### src/rtl/openserdes_tx_scheduler.sv
// openserdes_tx_scheduler: round-robin scheduler sharing one serializer; define OPENSERDES_SCHED_TIMEOUT_EN for the SEND watchdog.
module openserdes_tx_scheduler #(
  parameter int NUM_REQ        = 4,
  parameter int WIDTH          = 256,
  parameter int GAP_CYCLES     = 2,
  parameter int TIMEOUT_CYCLES = 1024,
  localparam int IW            = (NUM_REQ > 1) ? $clog2(NUM_REQ) : 1
) (
  input  logic                     CLK,
  input  logic                     RESET,
  input  logic [NUM_REQ-1:0]       REQ_VALID,
  input  logic [NUM_REQ*WIDTH-1:0] REQ_DATA,
  output logic [NUM_REQ-1:0]       REQ_ACK,
  output logic                     SER_READY,
  output logic [WIDTH-1:0]         SER_DATA,
  input  logic                     SER_COMPLETE,
  output logic [IW-1:0]            GRANT_ID,
  output logic                     BUSY,
  output logic                     FRAME_DONE,
  output logic                     TIMEOUT_ERR
);
  localparam int GW = (GAP_CYCLES > 1) ? $clog2(GAP_CYCLES) : 1;
  localparam logic [GW-1:0] GAP_LAST = GW'((GAP_CYCLES > 0) ? GAP_CYCLES - 1 : 0);
  typedef enum logic [1:0] {IDLE, SEND, GAP} state_t;
  state_t state_q, state_d;
  logic [IW-1:0] last_q, last_d, gid_q, gid_d, pick;
  logic [GW-1:0] gap_q, gap_d;
  logic [NUM_REQ-1:0] ack_q, ack_d;
  logic [WIDTH-1:0] data_q, data_d;
  logic ready_q, ready_d, done_q, done_d, busy_q, busy_d, comp_q, found, rise, tmo;
  logic [WIDTH-1:0] words [NUM_REQ];

  for (genvar i = 0; i < NUM_REQ; i++) begin : g_word
    assign words[i] = REQ_DATA[WIDTH*i +: WIDTH];
  end

  function automatic logic [IW-1:0] rr_idx(input logic [IW-1:0] base, input int k);
    return IW'((int'(base) + k) % NUM_REQ);
  endfunction

  // Round-robin search starting just after the previous winner, wrapping to 0.
  always_comb begin
    found = 1'b0;
    pick = '0;
    for (int k = 1; k <= NUM_REQ; k++) begin
      if (!found && REQ_VALID[rr_idx(last_q, k)]) begin
        found = 1'b1;
        pick = rr_idx(last_q, k);
      end
    end
  end

  assign rise = SER_COMPLETE & ~comp_q;

`ifdef OPENSERDES_SCHED_TIMEOUT_EN
  localparam int TW = (TIMEOUT_CYCLES > 1) ? $clog2(TIMEOUT_CYCLES) : 1;
  logic [TW-1:0] to_q, to_d;
  logic err_q, err_d;
  // Watchdog: count SEND cycles; expire on the last allowed cycle without a completion edge.
  always_comb begin
    to_d = (state_q == SEND) ? to_q + TW'(1) : '0;
    tmo = (state_q == SEND) && !rise && (to_q == TW'(TIMEOUT_CYCLES - 1));
    err_d = err_q | tmo;
  end
  assign TIMEOUT_ERR = err_q;
`else
  // No watchdog: SEND waits for the completion edge indefinitely.
  assign tmo = 1'b0;
  assign TIMEOUT_ERR = tmo && (TIMEOUT_CYCLES > 0);
`endif

  // Next state and registered outputs for IDLE/SEND/GAP.
  always_comb begin
    state_d = state_q;
    last_d = last_q;
    gid_d = gid_q;
    gap_d = gap_q;
    ack_d = '0;
    ready_d = ready_q;
    data_d = data_q;
    done_d = 1'b0;
    case (state_q)
      IDLE: if (found) begin
        state_d = SEND;
        last_d = pick;
        gid_d = pick;
        ack_d[pick] = 1'b1;
        ready_d = 1'b1;
        data_d = words[pick];
      end
      SEND: if (rise || tmo) begin
        state_d = (GAP_CYCLES > 0) ? GAP : IDLE;
        gap_d = GAP_LAST;
        ready_d = 1'b0;
        data_d = '0;
        done_d = rise;
      end
      GAP: begin
        state_d = (gap_q == '0) ? IDLE : GAP;
        gap_d = gap_q - GW'(1);
      end
      default: state_d = IDLE;
    endcase
    busy_d = (state_d != IDLE);
  end

  // State and output registers; async reset aborts any frame in flight.
  always_ff @(posedge CLK or negedge RESET) begin
    if (!RESET) begin
      state_q <= IDLE;
      last_q <= IW'(NUM_REQ - 1);
      gid_q <= '0;
      gap_q <= '0;
      ack_q <= '0;
      ready_q <= 1'b0;
      data_q <= '0;
      done_q <= 1'b0;
      busy_q <= 1'b0;
      comp_q <= 1'b0;
`ifdef OPENSERDES_SCHED_TIMEOUT_EN
      to_q <= '0;
      err_q <= 1'b0;
`endif
    end else begin
      state_q <= state_d;
      last_q <= last_d;
      gid_q <= gid_d;
      gap_q <= gap_d;
      ack_q <= ack_d;
      ready_q <= ready_d;
      data_q <= data_d;
      done_q <= done_d;
      busy_q <= busy_d;
      comp_q <= SER_COMPLETE;
`ifdef OPENSERDES_SCHED_TIMEOUT_EN
      to_q <= to_d;
      err_q <= err_d;
`endif
    end
  end

  assign REQ_ACK = ack_q;
  assign SER_READY = ready_q;
  assign SER_DATA = data_q;
  assign GRANT_ID = gid_q;
  assign BUSY = busy_q;
  assign FRAME_DONE = done_q;
endmodule

### config.mk
export PLATFORM = ihp-sg13g2
export DESIGN_NAME = openserdes_tx_scheduler
export DESIGN_NICKNAME = d
export VERILOG_FILES = /design/src/rtl/openserdes_tx_scheduler.sv
export SDC_FILE = /design/constraint.sdc
export NUM_CORES = 1
export LEC_CHECK = 0
export BUFFER_PORTS_ARGS = -buffer_cell sg13g2_buf_1
export CAP_MARGIN = 20
export CORE_AREA = 30 30 415 418
export CTS_BUF_LIST = sg13g2_buf_4
export DETAILED_ROUTE_END_ITERATION = 16
export DIE_AREA = 0 0 445 448
export SYNTH_ARGS = -nofsm -noshare
export SYNTH_HDL_FRONTEND = slang
export SYNTH_SLANG_ARGS = --single-unit
### constraint.sdc
create_clock -name CLK -period 1.35 [get_ports CLK]
set_input_delay 0.27 -clock CLK [delete_from_list [all_inputs] [get_ports CLK]]
set_output_delay 0.27 -clock CLK [all_outputs]
set_load 0.02 [all_outputs]
### ihp-sg13g2_excerpts/config.mk
# Excerpt of ihp-sg13g2/config.mk
# The design's config.mk overrides what is set with ?=.
export DONT_USE_CELLS += \
sg13g2_lgcp_1 \
sg13g2_sighold \
sg13g2_slgcp_1 \
sg13g2_dfrbp_2
export IO_PLACER_V ?= Metal2
export IO_PLACER_H ?= Metal3
export MIN_ROUTING_LAYER    ?= Metal2
export MAX_ROUTING_LAYER    ?= Metal5
### ihp-sg13g2_excerpts/tech.lef
# Excerpt of ihp-sg13g2/lef/sg13g2_tech.lef
LAYER Metal2
  TYPE ROUTING ;
  DIRECTION VERTICAL ;
  PITCH 0.48 ;
  WIDTH 0.20 ;
END Metal2
LAYER Metal3
  TYPE ROUTING ;
  DIRECTION HORIZONTAL ;
  PITCH 0.42 ;
  WIDTH 0.20 ;
END Metal3
LAYER Metal4
  TYPE ROUTING ;
  DIRECTION VERTICAL ;
  PITCH 0.48 ;
  WIDTH 0.20 ;
END Metal4
LAYER Metal5
  TYPE ROUTING ;
  DIRECTION HORIZONTAL ;
  PITCH 0.42 ;
  WIDTH 0.20 ;
END Metal5
# Excerpt of ihp-sg13g2/lef/sg13g2_stdcell.lef
SITE CoreSite
  CLASS CORE ;
  SIZE 0.48 BY 3.78 ;
END CoreSite
### ihp-sg13g2_excerpts/setRC.tcl
# Excerpt of ihp-sg13g2/setRC.tcl
# Resistance in kohm and capacitance in pF, per um of wire. Final timing uses extracted values instead.
set_layer_rc -layer Metal2 -resistance 2.53519E-03 -capacitance 1.69121E-04
set_layer_rc -layer Metal3 -resistance 1.54329E-03 -capacitance 1.82832E-04
set_layer_rc -layer Metal4 -resistance 6.31424E-04 -capacitance 1.66454E-04
set_layer_rc -layer Metal5 -resistance 6.84051E-04 -capacitance 8.57431E-05
set_wire_rc -signal -resistance 2.07259E-03 -capacitance 1.73072E-04
set_wire_rc -clock -resistance 2.48603E-03 -capacitance 1.44812E-04
### ihp-sg13g2_excerpts/cells.lib
/* Excerpt of the cell library that the flow read, with its values unchanged. It holds, for a
   selection of cell families, the type with the most total area after synthesis (run 1). Some cells
   of the worst setup path after layout (run 1) are included. Some of that path's arcs have their
   delay table, in full. Where several tables fit an arc's edges, the slowest sets its delay; tables
   that set no delay on this path are left out. The other tables are samples, cut to their first
   index points. Other cells, attributes and tables are omitted. */
/* ihp-sg13g2/lib/sg13g2_stdcell_typ_1p20V_25C.lib */
library (sg13g2_stdcell_typ_1p20V_25C) {
  delay_model : table_lookup;
  capacitive_load_unit (1,pf);
  leakage_power_unit : "1pW";
  time_unit : "1ns";
  voltage_unit : "1V";
  nom_temperature : 25;
  nom_voltage : 1.2;
  operating_conditions (sg13g2_stdcell_typ_1p20V_25C) {
    process : 1;
    temperature : 25;
    voltage : 1.2;
  }
  lu_table_template (TIMING_DELAY_7x7ds1) {
    variable_1 : input_net_transition;
    variable_2 : total_output_net_capacitance;
  }
  power_lut_template (passive_POWER_7x1ds1) {
    variable_1 : input_transition_time;
  }
  cell (sg13g2_a22oi_1) {
    area : 10.8486;
    cell_leakage_power : 138.865;
    pin (Y) {
      direction : "output";
      function : "!((A1*A2)+(B1*B2))";
      max_capacitance : 0.3;
      timing () {
        related_pin : "B2";
        timing_sense : negative_unate;
        timing_type : combinational;
        when : "(A1 * !A2)";
        cell_rise (TIMING_DELAY_7x7ds1) {
          index_1 ("0.0186, 0.0966, 0.174, 0.3294, 0.6408, 1.263, 2.5074");
          index_2 ("0.001, 0.0234, 0.039, 0.0648, 0.108, 0.18, 0.3");
          values ( \
            "0.0488768, 0.181292, 0.271338, 0.41983, 0.66821, 1.08206, 1.77091", \
            "0.0767183, 0.216653, 0.307048, 0.455959, 0.704842, 1.11851, 1.80894", \
            "0.0944001, 0.250369, 0.341671, 0.49049, 0.739276, 1.15394, 1.84245", \
            "0.118289, 0.310258, 0.410019, 0.563008, 0.81227, 1.22599, 1.91567", \
            "0.150558, 0.4019, 0.523683, 0.69707, 0.958837, 1.37604, 2.06512", \
            "0.191179, 0.527392, 0.684325, 0.902302, 1.20882, 1.66016, 2.35871", \
            "0.240286, 0.68933, 0.902984, 1.18863, 1.58235, 2.12844, 2.91052" \
          );
        }
      }
    }
    pin (A1) {
      direction : "input";
      capacitance : 0.00310361;
    }
    pin (A2) {
      direction : "input";
      capacitance : 0.00309569;
    }
    pin (B1) {
      direction : "input";
      capacitance : 0.00303787;
    }
    pin (B2) {
      direction : "input";
      capacitance : 0.00301539;
    }
  }
  cell (sg13g2_and2_1) {
    area : 9.072;
    cell_leakage_power : 137.61;
    pin (X) {
      direction : "output";
      function : "(A*B)";
      max_capacitance : 0.3;
    }
    pin (A) {
      direction : "input";
      capacitance : 0.00254256;
    }
    pin (B) {
      direction : "input";
      capacitance : 0.00253612;
    }
  }
  cell (sg13g2_buf_8) {
    area : 23.5872;
    pin (X) {
      direction : "output";
      function : "A";
      max_capacitance : 2.4;
      timing () {
        related_pin : "A";
        timing_sense : positive_unate;
        timing_type : combinational;
        cell_fall (TIMING_DELAY_7x7ds1) {
          index_1 ("0.0186, 0.0966, 0.174, 0.3294, 0.6408, 1.263, 2.5074");
          index_2 ("0.001, 0.1872, 0.312, 0.5184, 0.864, 1.44, 2.4");
          values ( \
            "0.0630408, 0.128584, 0.164302, 0.222447, 0.319423, 0.480942, 0.749679", \
            "0.100198, 0.166951, 0.202729, 0.260967, 0.357986, 0.519298, 0.787991", \
            "0.124937, 0.193854, 0.229647, 0.287936, 0.384826, 0.546217, 0.814808", \
            "0.160674, 0.234479, 0.270332, 0.328381, 0.425315, 0.58644, 0.855168", \
            "0.209615, 0.292884, 0.329405, 0.386781, 0.483137, 0.643491, 0.912004", \
            "0.270826, 0.368124, 0.405768, 0.465241, 0.5607, 0.720198, 0.98756", \
            "0.347584, 0.465706, 0.509064, 0.569767, 0.666411, 0.82741, 1.09411" \
          );
        }
      }
    }
    pin (A) {
      direction : "input";
      capacitance : 0.00856578;
    }
  }
  cell (sg13g2_dfrbpq_1) {
    area : 48.9888;
    cell_leakage_power : 510.516;
    pin (Q) {
      direction : "output";
      function : "IQ";
      max_capacitance : 0.3;
    }
    pin (CLK) {
      direction : "input";
      capacitance : 0.00276968;
      internal_power () {
        rise_power (passive_POWER_7x1ds1) {
          index_1 ("0.0186, 0.0966");
          values ( \
            "0.0110468, 0.0106605" \
          );
        }
      }
    }
    pin (D) {
      direction : "input";
      capacitance : 0.00141962;
    }
    pin (RESET_B) {
      direction : "input";
      capacitance : 0.00508666;
    }
    ff (IQ,IQN) {
      clear : "RESET_B'";
      clocked_on : "CLK";
      next_state : "D";
    }
  }
  cell (sg13g2_dfrbpq_2) {
    area : 50.8032;
    pin (Q) {
      direction : "output";
      function : "IQ";
      max_capacitance : 0.6;
      timing () {
        related_pin : "CLK";
        timing_sense : non_unate;
        timing_type : rising_edge;
        cell_fall (TIMING_DELAY_7x7ds1) {
          index_1 ("0.0186, 0.0966, 0.174, 0.3294, 0.6408, 1.263, 2.5074");
          index_2 ("0.001, 0.0468, 0.078, 0.1296, 0.216, 0.36, 0.6");
          values ( \
            "0.166796, 0.229169, 0.264228, 0.321604, 0.417295, 0.576601, 0.841756", \
            "0.204373, 0.266674, 0.301771, 0.359087, 0.454836, 0.614001, 0.879566", \
            "0.229688, 0.291984, 0.327085, 0.384473, 0.480137, 0.639458, 0.904642", \
            "0.266348, 0.328652, 0.363775, 0.42114, 0.516847, 0.676008, 0.941281", \
            "0.317347, 0.379652, 0.414753, 0.472102, 0.567793, 0.727, 0.992259", \
            "0.386113, 0.448498, 0.483598, 0.540978, 0.636648, 0.795895, 1.06114", \
            "0.47277, 0.535037, 0.570129, 0.627507, 0.723248, 0.882508, 1.14765" \
          );
        }
      }
    }
    pin (CLK) {
      direction : "input";
      capacitance : 0.00277906;
    }
    pin (D) {
      direction : "input";
      capacitance : 0.00142328;
    }
    pin (RESET_B) {
      direction : "input";
      capacitance : 0.00513072;
    }
    ff (IQ,IQN) {
      clear : "RESET_B'";
      clocked_on : "CLK";
      next_state : "D";
    }
  }
  cell (sg13g2_mux2_1) {
    area : 18.144;
    cell_leakage_power : 246.339;
    pin (X) {
      direction : "output";
      function : "(!S*A0)+(S*A1)";
      max_capacitance : 0.3;
    }
    pin (A0) {
      direction : "input";
      capacitance : 0.00278055;
    }
    pin (A1) {
      direction : "input";
      capacitance : 0.00288461;
    }
    pin (S) {
      direction : "input";
      capacitance : 0.00505031;
    }
  }
  cell (sg13g2_o21ai_1) {
    area : 9.072;
    cell_leakage_power : 126.64;
    pin (Y) {
      direction : "output";
      function : "!((A1+A2)*B1)";
      max_capacitance : 0.3;
    }
    pin (A1) {
      direction : "input";
      capacitance : 0.00337155;
    }
    pin (A2) {
      direction : "input";
      capacitance : 0.0033406;
    }
    pin (B1) {
      direction : "input";
      capacitance : 0.00320963;
    }
  }
}
### Yosys cells after proc, flatten, opt, wreduce, memory -nomap -nowiden

Cells that the tools add are included.

| storage, ports and cells | value |
|---|---|
| logic and storage cells | 80 |
| register bits after elaboration | 271 |
| input port bits | 1031 |
| output and inout bits | 266 |

| cells by class | value |
|---|---|
| reductions and logical operators | 14 |
| muxes and demuxes | 37 |
| $add $sub $neg | 5 |
| equality and inequality tests | 4 |
| magnitude comparators | 7 |
| bitwise gates (word level) | 3 |

Operator list:

| cell | count |
|---|---|
| $mux 256 | 4 |
| $bmux 256 s2 | 1 |
| $pmux 256 s2 | 1 |
| $lt 2x3->1 const B | 5 |
| $mux 1 | 14 |
| $mux 2 | 7 |
| $bmux 1 s2 | 4 |
| $mux 4 | 2 |
| $pmux 2 s3 | 1 |
| $reduce_bool 2->1 | 3 |
| $add 2x1->2 const B | 2 |
| $add 2x2->2 const B | 2 |
| $logic_and 1x1->1 | 4 |
| $ne 2x2->1 const B | 2 |
| $pmux 1 s2 | 2 |
| $reduce_and 2->1 | 2 |
| $ge 3x3->1 const B | 1 |
| $logic_not 1->1 | 3 |
| $not 2->3 | 1 |
| $reduce_and 3->1 | 1 |
| $demux 1 s2 | 1 |
| $eq 2x1->1 const B | 1 |
| $eq 2x2->1 const B | 1 |
| $ge 2x1->1 const B | 1 |
| 4 further kinds | 4 |

### Logic depth before layout (Yosys ltp)

Gate-level depths: netlist (run 1).

| logic depth | value |
|---|---|
| depth after elaboration | 19 |
| depth in mapped cells | 10 |
| gate-level depth less buffers | 6 |

### Worst setup path after synthesis (run 1)

No wires, ideal clock.

| timing path | value |
|---|---|
| path kind | input port to flip-flop |
| start point | in REQ_VALID[3] |
| end point | reg data_q[0], in the netlist SER_DATA[0] |
| cell stages on the path | 9 |
| setup time | 0.126 ns |
| setup slack | 0.057 ns |
| arrival time | 1.167 ns |
| buffers on the path | 4 |
| data required time | 1.224 ns |
| cell sequence | buf_8 -> a221oi_1 -> o21ai_1 -> buf_8 -> buf_16 -> buf_16 -> mux2_1 -> a22oi_1 -> o21ai_1 |

| between the ends | value |
|---|---|
| longest elaborated chain between the ends | 18 |
| elaborated cells on any way between the ends | 30 |
| classes of those cells | eq/ne (1); mux (21); bitwise (1); reduce/logical (7) |

RTL lines:

| what | RTL line | RTL |
|---|---|---|
| from (decl) | 11 | `input logic [NUM_REQ-1:0] REQ_VALID,` |
| $bmux 1 s2 | 46 | `if (!found && REQ_VALID[rr_idx(last_q, k)]) begin` |
| $mux 1 (not written as such) | 46 |  |
| $mux 1 | 46 |  |
| $logic_not 1->1 | 46 |  |
| $logic_and 1x1->1 | 46 |  |
| $mux 1 | 46 |  |
| $logic_not 1->1 | 46 |  |
| $logic_and 1x1->1 | 46 |  |
| $mux 1 | 46 |  |
| $logic_not 1->1 | 46 |  |
| $logic_and 1x1->1 | 46 |  |
| $mux 2 | 46 |  |
| $not 2->3 (not written as such) | 89 | `data_d = words[pick];` |
| $bmux 256 s2 | 89 |  |
| $mux 256 (not written as such) (2 in series) | 89 |  |
| $mux 256 | 83 | `IDLE: if (found) begin` |
| $pmux 256 s2 | 82 | `case (state_q)` |
| to (signal assigned) | 131 | `data_q <= data_d;` |
| to (decl) | 29 | `logic [WIDTH-1:0] data_q, data_d;` |

Several ways; a longest one is shown, not always the timed one. The select of a mux whose other input is x is not followed.
A chain may end at the register's enable or synchronous reset.

### Worst setup path in the final report (run 1)

| timing path | value |
|---|---|
| start point | reg last_q[0] |
| end point | reg data_q[153], in the netlist SER_DATA[153] |

| between the ends | value |
|---|---|
| longest elaborated chain between the ends | 19 |
| elaborated cells on any way between the ends | 34 |
| classes of those cells | add/sub (4); eq/ne (1); mux (21); bitwise (1); reduce/logical (7) |

RTL lines:

| what | RTL line | RTL |
|---|---|---|
| from (decl) | 26 | `logic [IW-1:0] last_q, last_d, gid_q, gid_d, pick;` |
| from (signal assigned) | 111 | `last_q <= IW'(NUM_REQ - 1);` |
| from (signal assigned) | 126 | `last_q <= last_d;` |
| $add 2x1->2 | 38 | `return IW'((int'(base) + k) % NUM_REQ);` |
| $bmux 1 s2 | 46 |  |
| $mux 1 (not written as such) | 46 |  |
| $mux 1 | 46 |  |
| $logic_not 1->1 | 46 |  |
| $logic_and 1x1->1 | 46 |  |
| $mux 1 | 46 |  |
| $logic_not 1->1 | 46 |  |
| [2 not listed] | n/a |  |
| $logic_not 1->1 | 46 |  |
| $logic_and 1x1->1 | 46 |  |
| $mux 2 | 46 |  |
| $not 2->3 (not written as such) | 89 |  |
| $bmux 256 s2 | 89 |  |
| $mux 256 (not written as such) (2 in series) | 89 |  |
| $mux 256 | 83 |  |
| $pmux 256 s2 | 82 |  |

Several ways; a longest one is shown, not always the timed one. The select of a mux whose other input is x is not followed.

### Use of the excerpt's cells after synthesis (run 1)

Instances and area:

| cell | count | total area (µm²) |
|---|---|---|
| dfrbpq_1 | 271 | 13276.0 |
| mux2_1 | 256 | 4644.9 |
| a22oi_1 | 256 | 2777.2 |
| o21ai_1 | 260 | 2358.7 |
| and2_1 | 256 | 2322.4 |
| buf_8 | 26 | 613.3 |
| other types (22) | 459 | 5517.6 |
| all cells | 1784 | 31510.1 |

### Slew, load and delay along the final worst setup path (run 1)

Loads are pin plus wire capacitance. Wire resistance can move a delay away from a plain table lookup.

| start of the path | value |
|---|---|
| path kind | flip-flop to flip-flop |
| clock arrival at the launching flip-flop | 0.4618 ns |

Arc by arc:

| cell | timing arc | edge in and out | input wire delay (ns) | input transition (ns) | fanout | load capacitance (pF) | arc delay (ns) |
|---|---|---|---|---|---|---|---|
| dfrbpq_2 | CLK->Q | rise->fall | 0.0000 | 0.0444 | 3 | 0.0175 | 0.2015 |
| a221oi_1 | A1->Y | fall->rise | 0.0004 | 0.0396 | 2 | 0.0081 | 0.1781 |
| o21ai_1 | A1->Y | rise->fall | 0.0000 | 0.1666 | 1 | 0.0089 | 0.1289 |
| buf_8 | A->X | fall->fall | 0.0000 | 0.0832 | 6 | 0.1154 | 0.1277 |
| buf_8 | A->X | fall->fall | 0.0003 | 0.0619 | 2 | 0.0307 | 0.0939 |
| buf_8 | A->X | fall->fall | 0.0012 | 0.0278 | 1 | 0.0133 | 0.0717 |
| buf_8 | A->X | fall->fall | 0.0002 | 0.0208 | 8 | 0.0667 | 0.0868 |
| buf_8 | A->X | fall->fall | 0.0002 | 0.0391 | 6 | 0.0566 | 0.0921 |
| buf_8 | A->X | fall->fall | 0.0004 | 0.0359 | 8 | 0.0486 | 0.0877 |
| mux2_1 | S->X | fall->fall | 0.0011 | 0.0330 | 1 | 0.0101 | 0.1404 |
| a22oi_1 | B2->Y | fall->rise | 0.0002 | 0.0542 | 1 | 0.0062 | 0.0934 |
| o21ai_1 | B1->Y | rise->fall | 0.0001 | 0.0965 | 1 | 0.0045 | 0.0689 |

| end of the path | value |
|---|---|
| arrival time | 1.8371 ns |
| data required time | 1.6934 ns |
| setup slack | -0.1437 ns |

==> results.yml, run 1 <==
run_status:
  status: "finished, violations left"
  violations: "negative setup slack"
global_route:
  grt_use_total_pct: 11.77
  grt_overflow: 0
  antenna_found_initial: 14
  busiest_layer: "Metal2"
  grt_use_metal4_pct: 0.7594
  use_metal2_pct: 27.92
  grt_start_max_net_pins: 9
  grt_pass1_vias: 23160
  metal3_usage_pct: 19.12
  grt_pass1_wl_um: 244100
floorplanning:
  placementRows: 102
  taps: 0
  die_area_mm2: 0.1994
  initial_core_util_pct: 21.26
  die_x_um: 445
  core_mm2: 0.1482
  io-pin-count: 1297
  die_h_um: 448
worst_setup_path:
  crit_path_top_delay_cell: "dfrbpq_2"
  crit_chain: "a221oi_1 > o21ai_1 > buf_8 > buf_8 > buf_8 > buf_8 > buf_8 > buf_8 > mux2_1 > a22oi_1 > o21ai_1"
  r2r_slack_ns: -0.14
  cp.required_ns: 1.69
  path_buf_inv: 6
  rr_worst_depth: 11
  crit_fanout: 8
  critPathKind: "flip-flop to flip-flop"
  crit_top_cell: "buf_8"
  startpoint_type: "flip-flop"
  arrival_ns: 1.84
  crit_end: "SER_DATA[153]"
  reg2reg_from: "last_q[0]"
  cp.depth: 11
  startpoint: "last_q[0]"
  crit_path_max_incr_delay_ns: 0.20
  timing.rr.end: "SER_DATA[153]"
  crit_family: "buffers and inverters"
  end_kind: "flip-flop"
logic_synthesis:
  synth_nets: 2815
  ys_seq_elements: 271
  synth-simple-area-share_pct: 8.228
  syn_avg_cell_area_um2: 17.67
  syn_inst: 1784
  synth_comb_area_leader: "compound AO/OA/AOI/OAI gates"
  ys_warn_count: 1
  muxShareOfSynthArea_pct: 14.74
  synthTopCellsByArea: "dfrbpq_1 (42%), mux2_1 (15%), a22oi_1 (8.8%)"
  synth-compound-area-share_pct: 24.00
  synth_top_area_share_pct: 42.13
  synth_top_area_cell: "dfrbpq_1"
  synth_xor_area_share_pct: 0
  syn_area_mm2: 0.03152
  synth_cell_types: 28
  seq_area_frac_synth_pct: 42.13
cells_and_area:
  most-common-layout-cells: "buf_1 (1448), dlygate4sd3_1 (424), dfrbpq_1 (270)"
  final_common_cell: "buf_1"
  syn_to_final_growth_pct: 71.47
  fin_util_pct: 36.46
  finish.net_count: 4900
  nFillCells: 9112
  drive_gt1_share_pct: 13.06
sta:
  grt_setup_unrepaired: "true"
  setup_viol: 176
  tightest_slew_ns: 0.2698
  fmax_ghz: 0.6695
  maxSlewHeadroom_pct: 89.24
  finClkSkew_ns: 0.01310
  fin_hold_ws_ns: 0.05555
  hold_viol: 0
  fin_crit_ns: 1.494
  drv_fanout: 0
  finalSetupTns_ns: -7.309
  slew_viol_final: 0
  finalWorstSetupSlack_ns: -0.1437
  fin_crit_sh_pct: 110.6
clocking:
  clockRootBuffer: "buf_4"
  insertion_delay_ns: 0.47
  clk_pin_slew_ns: 0.04
  cts_buffers: 59
  htreeDepth: 3
  cts.sinks: 271
  tritoncts: "done"
  ctsLongestPathBuffers: 3
pwr:
  p_leak_uw: 6.416
  power.density_mw_per_mm2: 974.5
  power.total_uw: 52670
  worst_ir_drop_vdd_v: 0.02989
route:
  vias_per_cell: 6.544
  antenna_left: 0
  wl_um: 202300
  num_vias: 25540
  wl_per_cell_um: 51.84
  drt-pass1-iter-count: 5
  drc: 0
  drt_iter0_markers: 2962
place:
  port_buffers: 1295
  dp_slack_ns: -0.7346
  dp_hpwl_um: 164700
  gp_congestion: 0.6759
hold_path:
  worstHoldPathType: "input pin to flip-flop"
  holdPathStages: 4
run:
  maxCapViolCount: 0
==> tightest hold or removal path: cells and delay by family <==
kind | cells | cell delay (ns)
simple gates | 1 | 0.07
compound gates | 2 | 0.11
buf+inv | 1 | 0.05
==> cell type report <==
cell class                 instances  area, um^2  share of cell area [%]
inverter                           7       38.10                 0.07050
timing repair buffer            2207       24370                   45.09
clock inverter                    25       157.9                  0.2921
antenna                            4       21.77                 0.04029
sequential                       271       13280                   24.57
tie                                1       7.258                 0.01343
clock buffer                      65       943.5                   1.746
multi-input combinational       1322       15230                   28.18
==> through the flow <==
step           cells  instance area (um^2)
6_report        3902                 54050
5_1_grt         3902                 54050
4_1_cts         3694                 49960
3_5_place_dp    3364                 43510
3_3_place_gp    3352                 43430
2_1_floorplan   1784                 31520
==> per-layer routing <==
| layer | vias up | wire length (um) |
|---|---|---|
| Metal4 | 54 | 15150 |
| Metal1 | 11050 | - |
| Metal5 | - | 929 |
| Metal2 | 12680 | 97720 |
| Metal3 | 1753 | 88480 |
==> where the power goes <==
part | switching [uW] | total [uW] | internal [uW]
Combinational | 16000 | 30800 | 14800
Sequential | 1630 | 17700 | 16100
Clock | 2310 | 4150 | 1830
Total | 19900 | 52700 | 32700
==> what timing repair did <==
item	4_1_cts	5_1_grt
hold endpoints to repair	200	158
hold buffers	230	194
setup buffers	14	12
pin swaps	121	71
setup endpoints to repair	254	261
resized for setup	180	104
==> cell usage after synthesis, drive strengths merged <==
cell type,number
nand3,4
buf,183
o21ai,260
or2,2
a22oi,256
nand2b,2
a21oi,261
nor3,3
and2,256
nor4,2
a21o,2
inv,7
nand2,4
mux2,256
dfrbpq,271
a221oi,2
nor2b,2
tielo,1
nor2,10
==> flip-flops by register name, summed over array words and instances, names as in the netlist <==
signal and count:
REQ_ACK 4, BUSY 1, GRANT_ID 2, comp_q 1, state_q 2, gap_q 1
SER_DATA 256, last_q 2, SER_READY 1, FRAME_DONE 1
==> cell families after synthesis <==
| kind of cell | after synthesis |
|---|---|
| AOI/OAI and AO/OA | 781 |
| buffers and inverters | 190 |
| DFF | 271 |
| muxes | 256 |
| other | 1 |
| and+or+nand+nor | 285 |
==> worst min-delay path by stage <==
stage / startpoint / slack [ns] / to
finish: REQ_DATA[789] / 0.06 / SER_DATA[21]
global placement: gap_q / 0.27 / gap_q
floorplan: gap_q / 0.26 / gap_q
CTS: REQ_DATA[852] / 0.0001 / SER_DATA[84]
detailed placement: gap_q / 0.29 / gap_q
global route: REQ_DATA[778] / -0.005 / SER_DATA[10]
(Power assumes the default switching activity.)
==> inputs of run 2 (changes only) <==
--- a/config.mk
+++ b/config.mk
@@ -7,10 +7,11 @@
 export LEC_CHECK = 0
 export BUFFER_PORTS_ARGS = -buffer_cell sg13g2_buf_1
 export CAP_MARGIN = 20
-export CORE_AREA = 30 30 415 418
+export CORE_AREA = 30 30 409 412
 export CTS_BUF_LIST = sg13g2_buf_4
 export DETAILED_ROUTE_END_ITERATION = 16
-export DIE_AREA = 0 0 445 448
+export DIE_AREA = 0 0 439 442
+export HOLD_SLACK_MARGIN = 0.08
 export SYNTH_ARGS = -nofsm -noshare
 export SYNTH_HDL_FRONTEND = slang
 export SYNTH_SLANG_ARGS = --single-unit
==> constraint.sdc (replaced) <==
create_clock -name CLK -period 1.5 [get_ports CLK]
set_input_delay 0.3 -clock CLK [delete_from_list [all_inputs] [get_ports CLK]]
set_output_delay 0.3 -clock CLK [all_outputs]
set_load 0.02 [all_outputs]
==> results.yml, run 2 (synthesis results as in run 1) <==
run_status:
  status: "completed"
clocking:
  clockRootBuffer: "buf_4"
  ctsLongestPathBuffers: 3
  htreeDepth: 3
  tritoncts: "done"
  cts.sinks: 271
  clk_pin_slew_ns: 0.05
  cts_buffers: 60
  insertion_delay_ns: 0.46
cells_and_area:
  final_common_cell: "buf_1"
  design_area_mm2: 0.05565
  multiInputGateArea_mm2: 0.01486
  finish.net_count: 5093
  most-common-layout-cells: "buf_1 (1460), dlygate4sd3_1 (651), dfrbpq_1 (270)"
  largest_register_ffs: 256
  nFillCells: 8608
  syn_to_final_growth_pct: 76.56
  drive_gt1_share_pct: 9.393
  register_area_mm2: 0.01328
worst_setup_path:
  end_kind: "flip-flop"
  crit_fanout: 7
  arrival_ns: 1.82
  startpoint_type: "flip-flop"
  rr_worst_depth: 8
  critPathKind: "flip-flop to flip-flop"
  cp.required_ns: 1.83
global_route:
  grt_use_total_pct: 12.64
  grt_overflow: 0
  grt_start_max_net_pins: 9
  antenna_found_initial: 16
  grt_pass1_vias: 24520
  grt_pass1_wl_um: 255200
route:
  antenna_left: 0
  drt-pass1-iter-count: 5
  drt_iter0_markers: 3080
  wl_per_cell_um: 51.04
  dr_wl_metal4_um: 19820
  wl_metal2_um: 98900
  wl_um: 209600
  num_vias: 26700
  drc: 0
  vias_per_cell: 6.502
  wl_metal3_um: 90080
  maxUsedRoutingLayer: "Metal5"
pwr:
  p_leak_uw: 6.029
  worst_ir_drop_vdd_v: 0.01482
  power.density_mw_per_mm2: 814.4
  power.total_uw: 45320
place:
  port_buffers: 1295
  dp_hpwl_um: 167000
  dpl_cell_area_mm2: 0.04330
  gp_congestion: 0.6755
floorplanning:
  io-pin-count: 1297
  core_mm2: 0.1432
  initial_core_util_pct: 22.02
  die_x_um: 439
  taps: 0
  die_h_um: 442
  die_area_mm2: 0.1940
  placementRows: 100
sta:
  hold_viol: 0
  fin_crit_ns: 1.488
  grt_setup_unrepaired: "true"
  drv_fanout: 0
  maxSlewHeadroom_pct: 85.59
  fmax_ghz: 0.6721
  finClkSkew_ns: 0.01921
  tightest_slew_ns: 0.3614
  fin_hold_ws_ns: 0.1360
  fin_crit_sh_pct: 99.19
  slew_viol_final: 0
  finalSetupTns_ns: 0
  setup_viol: 0
hold_path:
  holdPathStages: 3
  worstHoldPathType: "input pin to flip-flop"
run:
  maxCapViolCount: 0
[run 2: cell types whose count changed in the layout (fill, tap and decap cells not counted), moves of 12 or more]
cell,previous run,this run
and2_2,12,0
buf_4,122,141
buf_2,115,102
buf_16,56,19
and2_1,244,256
dlygate4sd3_1,424,651
buf_8,107,91
a21oi_2,69,8
buf_1,1448,1460
a21oi_1,192,253
[run 2: report_power, final]
part	total, uW	internal (uW)	switching (uW)
registers	16000	14500	1510
logic	25500	11600	14000
clock network	3770	1690	2080
total	45300	27800	17600
[run 2: critical path, cell delays in order (launching register included)]
cell and delay [ns]:
dfrbpq_2 0.21, a221oi_1 0.10, o21ai_1 0.18, buf_8 0.15, buf_4 0.17, buf_1 0.18
mux2_1 0.20, a22oi_1 0.09, o21ai_1 0.07
[run 2: path summary, 6_finish.rpt]
check                               from       endpoint  slack [ns]
max reg2reg                    last_q[0]  SER_DATA[107]        0.01
min in group asynchronous          RESET   SER_DATA[82]        0.27
max in group asynchronous          RESET  SER_DATA[188]        0.88
min reg2reg                        gap_q          gap_q        0.30
min                        REQ_DATA[753]  SER_DATA[241]        0.14
max                            last_q[0]  SER_DATA[107]        0.01
[run 2: routing by layer]
layer / vias to the layer above / GRT usage [%]
Metal1: 11450 / -
Metal5: - / 0.07196
Metal3: 2212 / 20.02
Metal4: 78 / 1.287
Metal2: 12960 / 30.18
[run 2: metrics by stage]
| stage | worst slack, ns | utilization [%] | std cells |
|---|---|---|---|
| floorplan | 0.1766 | - | 1784 |
| global placement | -0.2588 | 30.23 | 3334 |
| detailed placement | -0.4396 | 30.25 | 3338 |
| CTS | 0.0002944 | 36.48 | 3908 |
| global route | -0.06974 | 38.87 | 4106 |
| finish | 0.01210 | 38.87 | 4106 |
[run 2: area by class of cell]
| type | instances | area share [%] |
|---|---|---|
| multi-input combinational | 1322 | 26.70 |
| sequential | 271 | 23.86 |
| clock inverter | 34 | 0.4043 |
| inverter | 7 | 0.06847 |
| antenna | 7 | 0.06847 |
| timing repair buffer | 2399 | 47.19 |
| tie | 1 | 0.01304 |
| clock buffer | 65 | 1.695 |
[run 2: what timing repair did]
action,CTS,global route
pin swaps,2,18
hold endpoints to repair,247,127
resized for setup,16,59
setup buffers,4,9
setup endpoints to repair,145,163
hold buffers,468,183
==> inputs of run 3 (changes only) <==
--- a/config.mk
+++ b/config.mk
@@ -12,6 +12,7 @@
 export DETAILED_ROUTE_END_ITERATION = 16
 export DIE_AREA = 0 0 439 442
 export HOLD_SLACK_MARGIN = 0.08
+export RECOVER_POWER = 100
 export SYNTH_ARGS = -nofsm -noshare
 export SYNTH_HDL_FRONTEND = slang
 export SYNTH_SLANG_ARGS = --single-unit
==> results.yml, run 3 (synthesis results as in run 1) <==
pwr:
  power.density_mw_per_mm2: 816.2
  internal_power_uw: 27710
  combPwrFrac_pct: 56.3
  worst_ir_drop_vdd_v: 0.01445
  power.switching_uw: 17580
  p_leak_uw: 6.032
  sw_frac_of_total_pct: 38.81
  pwr-share-seq_pct: 35.3
  p_clk_share_pct: 8.3
cells_and_area:
  syn_to_final_growth_pct: 76.09
  final_common_cell: "buf_1"
  nFillCells: 8626
  largest_register_ffs: 256
  design_area_mm2: 0.05550
  finish.net_count: 5093
  most-common-layout-cells: "buf_1 (1485), dlygate4sd3_1 (651), dfrbpq_1 (270)"
  fin_util_pct: 38.77
  drive_gt1_share_pct: 8.758
route:
  antenna_left: 0
  drt_iter0_markers: 3190
  vias_per_cell: 6.501
  wl_metal2_um: 99570
  wl_um: 209500
  drt-pass1-iter-count: 5
  wl_metal3_um: 90420
  num_vias: 26700
  drc: 0
  wl_per_cell_um: 51.03
  dr_wl_metal4_um: 19020
sta:
  fin_crit_sh_pct: 100.4
  drv_fanout: 0
  tightest_slew_ns: 0.4191
  fin_crit_ns: 1.506
  grt_setup_unrepaired: "true"
  finalWorstSetupSlack_ns: -0.006186
  maxSlewHeadroom_pct: 83.29
  finalSetupTns_ns: -0.006186
  fin_hold_ws_ns: 0.1278
  fmax_ghz: 0.6639
  finClkSkew_ns: 0.01977
  hold_viol: 0
  slew_viol_final: 0
  setup_viol: 1
global_route:
  grt_overflow: 0
  antenna_found_initial: 16
  grt_pass1_wl_um: 255200
  grt_start_max_net_pins: 9
  grt_use_total_pct: 12.64
  grt_pass1_vias: 24520
floorplanning:
  placementRows: 100
  die_x_um: 439
  die_h_um: 442
  io-pin-count: 1297
  core_mm2: 0.1432
  die_area_mm2: 0.1940
  taps: 0
  initial_core_util_pct: 22.02
clocking:
  tritoncts: "done"
  insertion_delay_ns: 0.48
  htreeDepth: 3
  cts.sinks: 271
  ctsLongestPathBuffers: 3
  clockRootBuffer: "buf_4"
  cts_buffers: 60
  clk_pin_slew_ns: 0.05
worst_setup_path:
  r2r_slack_ns: -0.006
  reg2reg_from: "last_q[0]"
  arrival_ns: 1.84
  end_kind: "flip-flop"
  critPathKind: "flip-flop to flip-flop"
  crit_fanout: 8
  startpoint_type: "flip-flop"
  timing.rr.end: "SER_DATA[144]"
  rr_worst_depth: 10
  cp.required_ns: 1.83
place:
  dp_slack_ns: -0.4396
  gp_congestion: 0.6755
  dp_hpwl_um: 167000
  dpl_cell_area_mm2: 0.04330
  port_buffers: 1295
hold_path:
  hold_end: "SER_DATA[241]"
  worstHoldPathType: "input pin to flip-flop"
  holdPathStages: 3
  min-delay-start: "REQ_DATA[753]"
run_status:
  violations: "negative setup slack"
  status: "finished, violations left"
run:
  maxCapViolCount: 0
==> run 3: cell count changes in the layout (fill, tap and decap cells not counted) <==
cell and change:
buf_1 +25, buf_2 -16, buf_4 -4, buf_8 -5, nor3_1 +1, nor3_2 -1
==> run 3: routing by layer <==
metal | track usage [%] | part of all wire [%]
Metal2 | 30.18 | 48
Metal5 | 0.07196 | 0.25
Metal4 | 1.287 | 9.1
Metal3 | 20.02 | 43
==> run 3: final cells by class <==
| type | instances | area [um^2] | share of cell area (%) |
|---|---|---|---|
| antenna | 7 | 38.10 | 0.06865 |
| clock buffer | 65 | 943.5 | 1.700 |
| clock inverter | 34 | 225.0 | 0.4053 |
| inverter | 7 | 38.10 | 0.06865 |
| multi-input combinational | 1322 | 14850 | 26.76 |
| sequential | 271 | 13280 | 23.92 |
| tie | 1 | 7.258 | 0.01308 |
| timing repair buffer | 2399 | 26120 | 47.07 |
==> run 3: worst max path at each step <==
stage / start / to / slack [ns] / cells after the start
2_1_floorplan: REQ_VALID[3] / SER_DATA[0] / 0.18 / 9
3_3_place_gp: REQ_VALID[1] / SER_DATA[231] / -0.26 / 11
3_5_place_dp: REQ_VALID[2] / SER_DATA[192] / -0.44 / 13
4_1_cts: last_q[0] / SER_DATA[244] / 0.0003 / 10
5_1_grt: last_q[0] / SER_DATA[233] / -0.07 / 10
6_report: last_q[0] / SER_DATA[144] / -0.006 / 10
==> run 3: power by group through the flow <==
stage                     logic [uW]  clock network [uW]  registers [uW]
after floorplan                12100                   0           17200
after global placement         22900                   0           16000
after detailed placement       23100                   0           16100
after CTS                      24100                3690           16000
after global routing           26900                4020           16200
final                          25500                3780           16000
==> run 3: what timing repair did <==
item | CTS | global route
hold buffers | 468 | 183
setup endpoints to repair | 145 | 163
gates resized for setup | 16 | 59
hold endpoints to repair | 247 | 127
pin swaps | 2 | 18
setup buffers | 4 | 9
==> run 3: metrics by stage <==
step                std cells  total power, uW
global route             4106            47140
finish                   4106            45300
detailed placement       3338            39180
global placement         3334            38940
floorplan                1784            29250
CTS                      3908            43780
==> run 3: critical path: stages, from the launching register on <==
cell	delay [ns]
dfrbpq_2	0.21
a221oi_1	0.10
o21ai_1	0.18
buf_8	0.15
buf_4	0.12
buf_8	0.09
buf_8	0.09
buf_1	0.09
mux2_1	0.17
a22oi_1	0.11
o21ai_1	0.07
